<file path="src/rtl/ps2_host_tx.sv">
// PS/2 host-to-device transmitter: inhibits the bus, issues a request-to-send,
// clocks out start/data/parity/stop on device clock edges and checks the ACK.
module ps2_host_tx #(
    parameter int INHIBIT_CYCLES = 5000,
    parameter int TIMEOUT_CYCLES = 750000
) (
    input  logic       Clock,
    input  logic       Reset_n,
    input  logic       Send,
    input  logic [7:0] TxData,
    output logic       Ready,
    output logic       Done,
    output logic       Error,
    input  logic       PS2_Clock_In,
    input  logic       PS2_Data_In,
    output logic       PS2_Clock_Drive,
    output logic       PS2_Data_Drive
);

    localparam int INH_W = $clog2(INHIBIT_CYCLES + 1);
    localparam int TO_W  = $clog2(TIMEOUT_CYCLES + 1);
    localparam logic [INH_W-1:0] INH_LAST = INH_W'(INHIBIT_CYCLES - 1);
    localparam logic [TO_W-1:0]  TO_LAST  = TO_W'(TIMEOUT_CYCLES - 1);
    localparam logic [TO_W-1:0]  TO_MAX   = TO_W'(TIMEOUT_CYCLES);

    typedef enum logic [2:0] {
        S_IDLE, S_INHIBIT, S_REQ, S_XFER, S_ACK, S_WAIT_IDLE
    } state_t;

    state_t            state_q, state_d;
    logic              clk_s1_q, clk_s2_q, clk_prev_q;
    logic              dat_s1_q, dat_s2_q;
    logic [INH_W-1:0]  inh_q, inh_d;
    logic [TO_W-1:0]   to_q, to_d, to_inc;
    logic [3:0]        idx_q, idx_d;
    logic              ddrv_q, ddrv_d;
    logic              done_q, done_d;
    logic              err_q, err_d;
    logic [7:0]        byte_q;
    logic              par_q;
    logic              accept;
    logic              fe;

    // Synchronisers idle high so a line that is already high never looks like an edge.
    always_ff @(posedge Clock or negedge Reset_n) begin
        if (!Reset_n) begin
            clk_s1_q   <= 1'b1;
            clk_s2_q   <= 1'b1;
            clk_prev_q <= 1'b1;
            dat_s1_q   <= 1'b1;
            dat_s2_q   <= 1'b1;
        end else begin
            clk_s1_q   <= PS2_Clock_In;
            clk_s2_q   <= clk_s1_q;
            clk_prev_q <= clk_s2_q;
            dat_s1_q   <= PS2_Data_In;
            dat_s2_q   <= dat_s1_q;
        end
    end

    assign fe = clk_prev_q & ~clk_s2_q;

    always_ff @(posedge Clock or negedge Reset_n) begin
        if (!Reset_n) begin
            state_q <= S_IDLE;
            inh_q   <= '0;
            to_q    <= '0;
            idx_q   <= '0;
            ddrv_q  <= 1'b0;
            done_q  <= 1'b0;
            err_q   <= 1'b0;
        end else begin
            state_q <= state_d;
            inh_q   <= inh_d;
            to_q    <= to_d;
            idx_q   <= idx_d;
            ddrv_q  <= ddrv_d;
            done_q  <= done_d;
            err_q   <= err_d;
        end
    end

    always_ff @(posedge Clock) begin
        if (accept) begin
            byte_q <= TxData;
            par_q  <= ~^TxData;
        end
    end

    assign to_inc = (to_q == TO_MAX) ? to_q : to_q + 1'b1;

    always_comb begin
        state_d = state_q;
        inh_d   = inh_q;
        to_d    = to_q;
        idx_d   = idx_q;
        ddrv_d  = ddrv_q;
        done_d  = 1'b0;
        err_d   = 1'b0;
        accept  = 1'b0;
        case (state_q)
            S_IDLE: begin
                ddrv_d = 1'b0;
                if (Send) begin
                    accept  = 1'b1;
                    inh_d   = '0;
                    state_d = S_INHIBIT;
                end
            end
            S_INHIBIT: begin
                if (inh_q == INH_LAST) begin
                    ddrv_d  = 1'b1;
                    state_d = S_REQ;
                end else begin
                    inh_d = inh_q + 1'b1;
                end
            end
            S_REQ: begin
                idx_d   = '0;
                to_d    = '0;
                state_d = S_XFER;
            end
            S_XFER: begin
                to_d = to_inc;
                if (to_q >= TO_LAST) begin
                    err_d   = 1'b1;
                    ddrv_d  = 1'b0;
                    state_d = S_WAIT_IDLE;
                end else if (fe) begin
                    idx_d = idx_q + 1'b1;
                    if (idx_q < 4'd8) begin
                        ddrv_d = ~byte_q[idx_q[2:0]];
                    end else if (idx_q == 4'd8) begin
                        ddrv_d = ~par_q;
                    end else begin
                        ddrv_d  = 1'b0;
                        state_d = S_ACK;
                    end
                end
            end
            S_ACK: begin
                to_d   = to_inc;
                ddrv_d = 1'b0;
                // The ACK edge is checked first so it wins over a coincident timeout.
                if (fe) begin
                    done_d  = ~dat_s2_q;
                    err_d   = dat_s2_q;
                    state_d = S_WAIT_IDLE;
                end else if (to_q >= TO_LAST) begin
                    err_d   = 1'b1;
                    state_d = S_WAIT_IDLE;
                end
            end
            S_WAIT_IDLE: begin
                ddrv_d = 1'b0;
                if (clk_s2_q && dat_s2_q) begin
                    state_d = S_IDLE;
                end
            end
            default: begin
                ddrv_d  = 1'b0;
                state_d = S_IDLE;
            end
        endcase
    end

    assign Ready           = (state_q == S_IDLE);
    assign Done            = done_q;
    assign Error           = err_q;
    assign PS2_Clock_Drive = (state_q == S_INHIBIT) || (state_q == S_REQ);
    assign PS2_Data_Drive  = ddrv_q;

endmodule

</file>
<file path="config.mk">
export PLATFORM = asap7
export DESIGN_NAME = ps2_host_tx
export DESIGN_NICKNAME = d
export VERILOG_FILES = /design/src/rtl/ps2_host_tx.sv
export SDC_FILE = /design/constraint.sdc
export NUM_CORES = 1
export LEC_CHECK = 0
export BUFFER_PORTS_ARGS = -buffer_cell BUFx2_ASAP7_75t_R
export CORE_MARGIN = 0.5
export CORE_UTILIZATION = 40
export CORNER = TC
export DETAILED_ROUTE_END_ITERATION = 16
export GPL_TIMING_DRIVEN = 0
export HOLD_SLACK_MARGIN = 6.0
export SLEW_MARGIN = 30
export SYNTH_ARGS = -nofsm -noshare
export SYNTH_HDL_FRONTEND = slang
export SYNTH_SLANG_ARGS = --single-unit
</file>
<file path="constraint.sdc">
# times in ps, capacitances in fF
create_clock -name Clock -period 948 [get_ports Clock]
set_input_delay 189.6 -clock Clock [delete_from_list [all_inputs] [get_ports Clock]]
set_output_delay 189.6 -clock Clock [all_outputs]
set_load 0.5 [all_outputs]
</file>
---- Word level (Yosys, flattened, before mapping) ----
Index checks and enable logic that the tools add are counted.
storage, ports and cells
  word-level logic and storage cells ...... 91
  output and inout port bits .............. 5
  register bits after elaboration ......... 57
operators by class
  mux-type cells .......................... 33
  eq/ne operators ......................... 19
  bitwise gates (word level) .............. 6
  order comparisons ....................... 3
  reduce and logical (&&, ||, !) cells .... 13
  add/subtract/negate cells ............... 3
operators with widths
  cell                                           number
  one-hot mux 20 bit (2 select lines)            1
  2-to-1 mux 3 bit                               9
  2-to-1 mux 13 bit                              2
  one-hot mux 13 bit (2 select lines)            1
  adder 20 x 1 -> 20 bit, second input constant  1
  == test 20 bit, second input constant          1
  >= comparator 20 bit, second input constant    1
  2-to-1 mux 20 bit                              1
  one-hot mux 3 bit (6 select lines)             1
  != test 2 bit, second input constant           7
  adder 13 x 1 -> 13 bit, second input constant  1
  == test 13 bit, second input constant          1
  2-to-1 mux 1 bit                               12
  != test 3 bit, second input constant           4
  AND reduction 3 bit                            3
  2-to-1 mux 4 bit                               2
  one-hot mux 4 bit (2 select lines)             1
  XNOR reduction 8 bit                           1
  AND reduction 7 bit                            1
  == test 3 x 2 -> 1 bit, second input constant  2
  == test 3 bit, second input constant           2
  nonzero test 2 bit                             3
  inverter 1 bit                                 5
  adder 4 x 1 -> 4 bit, second input constant    1
  13 further kinds                               13

---- Depth between registers and ports, before layout ----
  depth in word-level cells ............... 7
  mapped depth ............................ 8

---- Worst setup path before layout ----
No wires, ideal clock.
  path type ............................... input-to-reg
  start point ............................. input port Send
  end point ............................... register state_q[0]
  path slack .............................. 572.3 ps
  required time ........................... 920.4 ps
  stages on the path ...................... 6
  setup time .............................. 27.6 ps
  data arrival time ....................... 348.1 ps
  path through ............................ OR3x1 AO21x1 OA211x2 BUFx2 AO32x1 AOI221x1
between the ends
  longest elaborated chain between the ends .. 2
ends and longest elaborated chain
  element                        line  RTL
  from (decl)                    9     input logic Send,
  != test 2 bit (no line)        -
  AND reduction 7 bit (no line)  -
  to (signal assigned)           73    state_q <= state_d;
  to (decl)                      30    state_t state_q, state_d;
No other way between the ends.
A chain may end at the register's enable or synchronous reset.

---- Worst setup path in the final report ----
  start point ............................. register state_q[0]
  end point ............................... output port PS2_Clock_Drive
between the ends
  longest elaborated chain between the ends .. 2
  elaborated cells on any way between the ends .. 3
ends and longest elaborated chain
  element                                                           line  RTL
  == test 3 x 1 -> 1 bit or == test 3 x 2 -> 1 bit (tied branches)  170   assign PS2_Clock_Drive = (state_q == S_INHIBIT) || (state_q == S_REQ);
  logical OR 1 bit (*)                                              170
  to (decl)                                                         16    output logic PS2_Clock_Drive,
Every way passes the cells marked *; elsewhere a longest branch is shown, timed or not.

==> flow_metrics.py <==
metrics = {
    "synthesis": {
        "yosysTopAreaCell": "DFFASRHQNx1",
        "synth_seq_cells": 57,
        "avgSynthCellArea_um2": 0.142,
        "yosys-top-cells-area": "DFFASRHQNx1 38%, DFFHQNx1 5.5%, NAND2x1 4.9%, AO21x1 4.5%, AND3x1 4.4%",
        "yosysMostFrequentCell": "DFFASRHQNx1",
        "yosys_warnings": 1,
        "synth.cell_area_um2": 48.1,
        "ys_types": 36,
        "ys_seq_area_share_pct": 43.3,
        "synth_top_cells_by_count": "48 x DFFASRHQNx1, 27 x NAND2x1, 25 x AO21x1, 25 x INVx1, 24 x AND3x1",
        "synth_top_area_share_pct": 37.8,
        "async_flop_share_pct": 84.2,
        "syn-instance-count": 339,
        "synth-main-ff-cell": "DFFASRHQNx1",
    },
    "routing": {
        "drt_iter0_drc": 34,
        "finalWirelength_um": 830,
        "ant_nets": 0,
        "via_per_inst": 6.54,
        "num_vias": 3278,
        "wl_per_cell_um": 1.66,
        "dr.pass1.iters": 2,
        "drt_drc_violations_left": 0,
    },
    "timing": {
        "fin_crit_sh_pct": 51.1,
        "fin_crit_ps": 484,
        "finClkSkew_ps": 4.48,
        "rsz0062_at_grt": "no",
        "hold_violations": 0,
        "slew_headroom_pct": 75.7,
        "setup_viol": 0,
        "fmax_mhz": 2060,
        "drv_slew": 0,
        "max_slew.worst_pin.slew_ps": 77.8,
        "setup_tns_ps": 0,
    },
    "global_route": {
        "grt_pass1_wl_um": 1390,
        "gr-total-overflow": 0,
        "grt_pass1_vias": 3053,
        "grt_max_degree": 49,
        "grt.total_usage_pct": 7.77,
    },
    "power_and_ir_drop": {
        "total_power_w": 0.000272,
        "power.density_mw_per_mm2": 4830,
        "p_leak_nw": 39.7,
        "irDropWorstVdd_mv": 1.80,
    },
    "critical_path": {
        "cp-start-kind": "register",
        "critical_path.slowest_cell": "DFFASRHQNx1",
        "required_ps": 758,
        "cp_common_cell": "BUFx2",
        "crit_path_max_fanout": 10,
        "crit_buf_inv": 4,
        "path_cells": "BUFx3 -> INVx2 -> OR3x1 -> BUFx2 -> NAND2x1 -> BUFx2",
        "slowest_delay_ps": 56,
        "setup.worst_path.end_class": "output port",
        "critPathTopFamily": "buffers and inverters",
        "cp_data_arrival_time_ps": 295,
        "path_class": "reg -> out",
    },
    "die": {
        "die_h_um": 12.0,
        "initial_core_util_pct": 40.8,
        "dieWidth_um": 12.0,
        "fp.coreArea_um2": 118,
        "ios": 18,
        "rows": 40,
        "dieArea_um2": 143,
    },
    "placement": {
        "io_buffers": 17,
        "hpwl_um": 607,
        "place.gp.congestion": 0.535,
        "placed_cell_area_um2": 53.7,
    },
    "layout": {
        "n_fill_cell": 646,
        "final_util_pct": 47.8,
        "post_route_cells_drive_above_1_share_pct": 28.0,
        "syn_to_final_growth_pct": 17.0,
        "diodes": 0,
        "nets": 429,
        "postLayoutCellArea_um2": 56.3,
    },
    "clocking": {
        "cts_buffer_depth": 2,
        "clk_latency_ps": 62,
        "cts_tree": "built",
        "clk_pin_slew_ps": 20,
        "cts_resized": 0,
        "h-tree-depth": 3,
        "numCtsBuffers": 9,
        "ctsRootBufferMaster": "BUFx4",
        "holdBufCountCts": 0,
        "postCtsSetupRepairBufs": 0,
        "cts.sinks": 57,
    },
    "hold_path": {
        "hold_class": "reg -> reg",
    },
    "flow_run": {
        "drv_cap": 0,
    },
    "run_status": {
        "run_status": "finished clean",
    },
}
-- where the power goes --
group,total (W),switching (W),internal (W)
Clock,0.0000659,0.0000263,0.0000396
Combinational,0.000119,0.0000623,0.0000566
Sequential,0.0000871,0.0000120,0.0000750
Total,0.000272,0.000101,0.000171
-- logic make-up after synthesis --
logic type / synth area share (%)
flops: 43.3
xor+xnor: 4.67
compound gates: 18.3
other cells: 0.0909
simple gates: 28.8
buf+inv: 4.85
-- through the flow --
step | setup WS, ps | instances | hold slack (ps)
after floorplan | 572 | 386 | 46.6
after detailed placement | 533 | 483 | 48.0
after global placement | 535 | 483 | 47.4
final | 464 | 501 | 47.2
after global routing | 453 | 501 | 50.0
after CTS | 465 | 499 | 47.7
-- final timing paths --
path	to	slack, ps	cells after the start	start
max	PS2_Clock_Drive	464	6	state_q[0]$_DFFE_PN0P_
min	dat_s2_q$_DFF_PN1_	47	1	dat_s1_q$_DFF_PN1_
max reg2reg	inh_q[12]$_DFFE_PN0P_	580	6	inh_q[0]$_DFFE_PN0P_
min reg2reg	dat_s2_q$_DFF_PN1_	47	1	dat_s1_q$_DFF_PN1_
max in group asynchronous	dat_s2_q$_DFF_PN1_	748	2	Reset_n
min in group asynchronous	to_q[13]$_DFFE_PN0P_	129	1	Reset_n
-- registers in the layout, indices dropped and copies added (netlist names) --
name	flops
clk_prev_q	1
clk_s1_q	1
Error	1
idx_q	4
byte_q	8
clk_s2_q	1
par_q	1
inh_q	13
PS2_Data_Drive	1
state_q	3
to_q	20
dat_s2_q	1
dat_s1_q	1
Done	1
-- metal layers --
| metal | routed length (um) | share of wire, % | up-vias | track usage, % |
|---|---|---|---|---|
| M1 | - | - | 1295 | - |
| M2 | 355 | 43 | 1841 | 18.4 |
| M3 | 411 | 50 | 113 | 15.3 |
| M4 | 43 | 5.2 | 29 | 2.13 |
| M5 | 20 | 2.4 | 0 | 2.50 |
| M6 | 0 | 0 | 0 | 0 |
| M7 | 0 | 0 | - | 0 |
-- cell usage in the layout (no fill, tap or decap), types with 2 or more instances in the layout --
cell type,synthesis,final
DFFHQNx1,9,9
XOR2x2,3,3
AO32x1,4,4
XNOR2x2,11,11
OA31x2,2,2
AND2x2,17,17
AOI21x1,3,3
NOR3x1,2,2
OR2x2,13,13
BUFx4,0,9
AND4x1,5,5
NAND2x1,27,27
BUFx2,15,34
AO221x1,2,2
AOI221x1,2,2
OAI21x1,17,17
NOR2x1,19,19
AND3x1,24,24
INVx1,25,25
AO21x1,25,25
OR3x1,21,21
OR5x1,6,6
OR4x1,12,12
BUFx4f,0,3
AO31x2,2,2
DFFASRHQNx1,48,48
OA21x2,5,5
TIEHIx1,1,48
OA211x2,10,10
-- layout make-up --
class                      count  area, um2  area share, %
multi-input combinational    239       24.9           44.2
tie                           48       2.10           3.73
clock buffer                  16       2.06           3.65
sequential                    57       20.8           37.0
timing repair buffer          19       1.74           3.08
inverter                      26       1.15           2.05
buffer                        16       1.18           2.10
tap                           80       2.33           4.15
No activity file was read; power rests on OpenSTA's default activity.
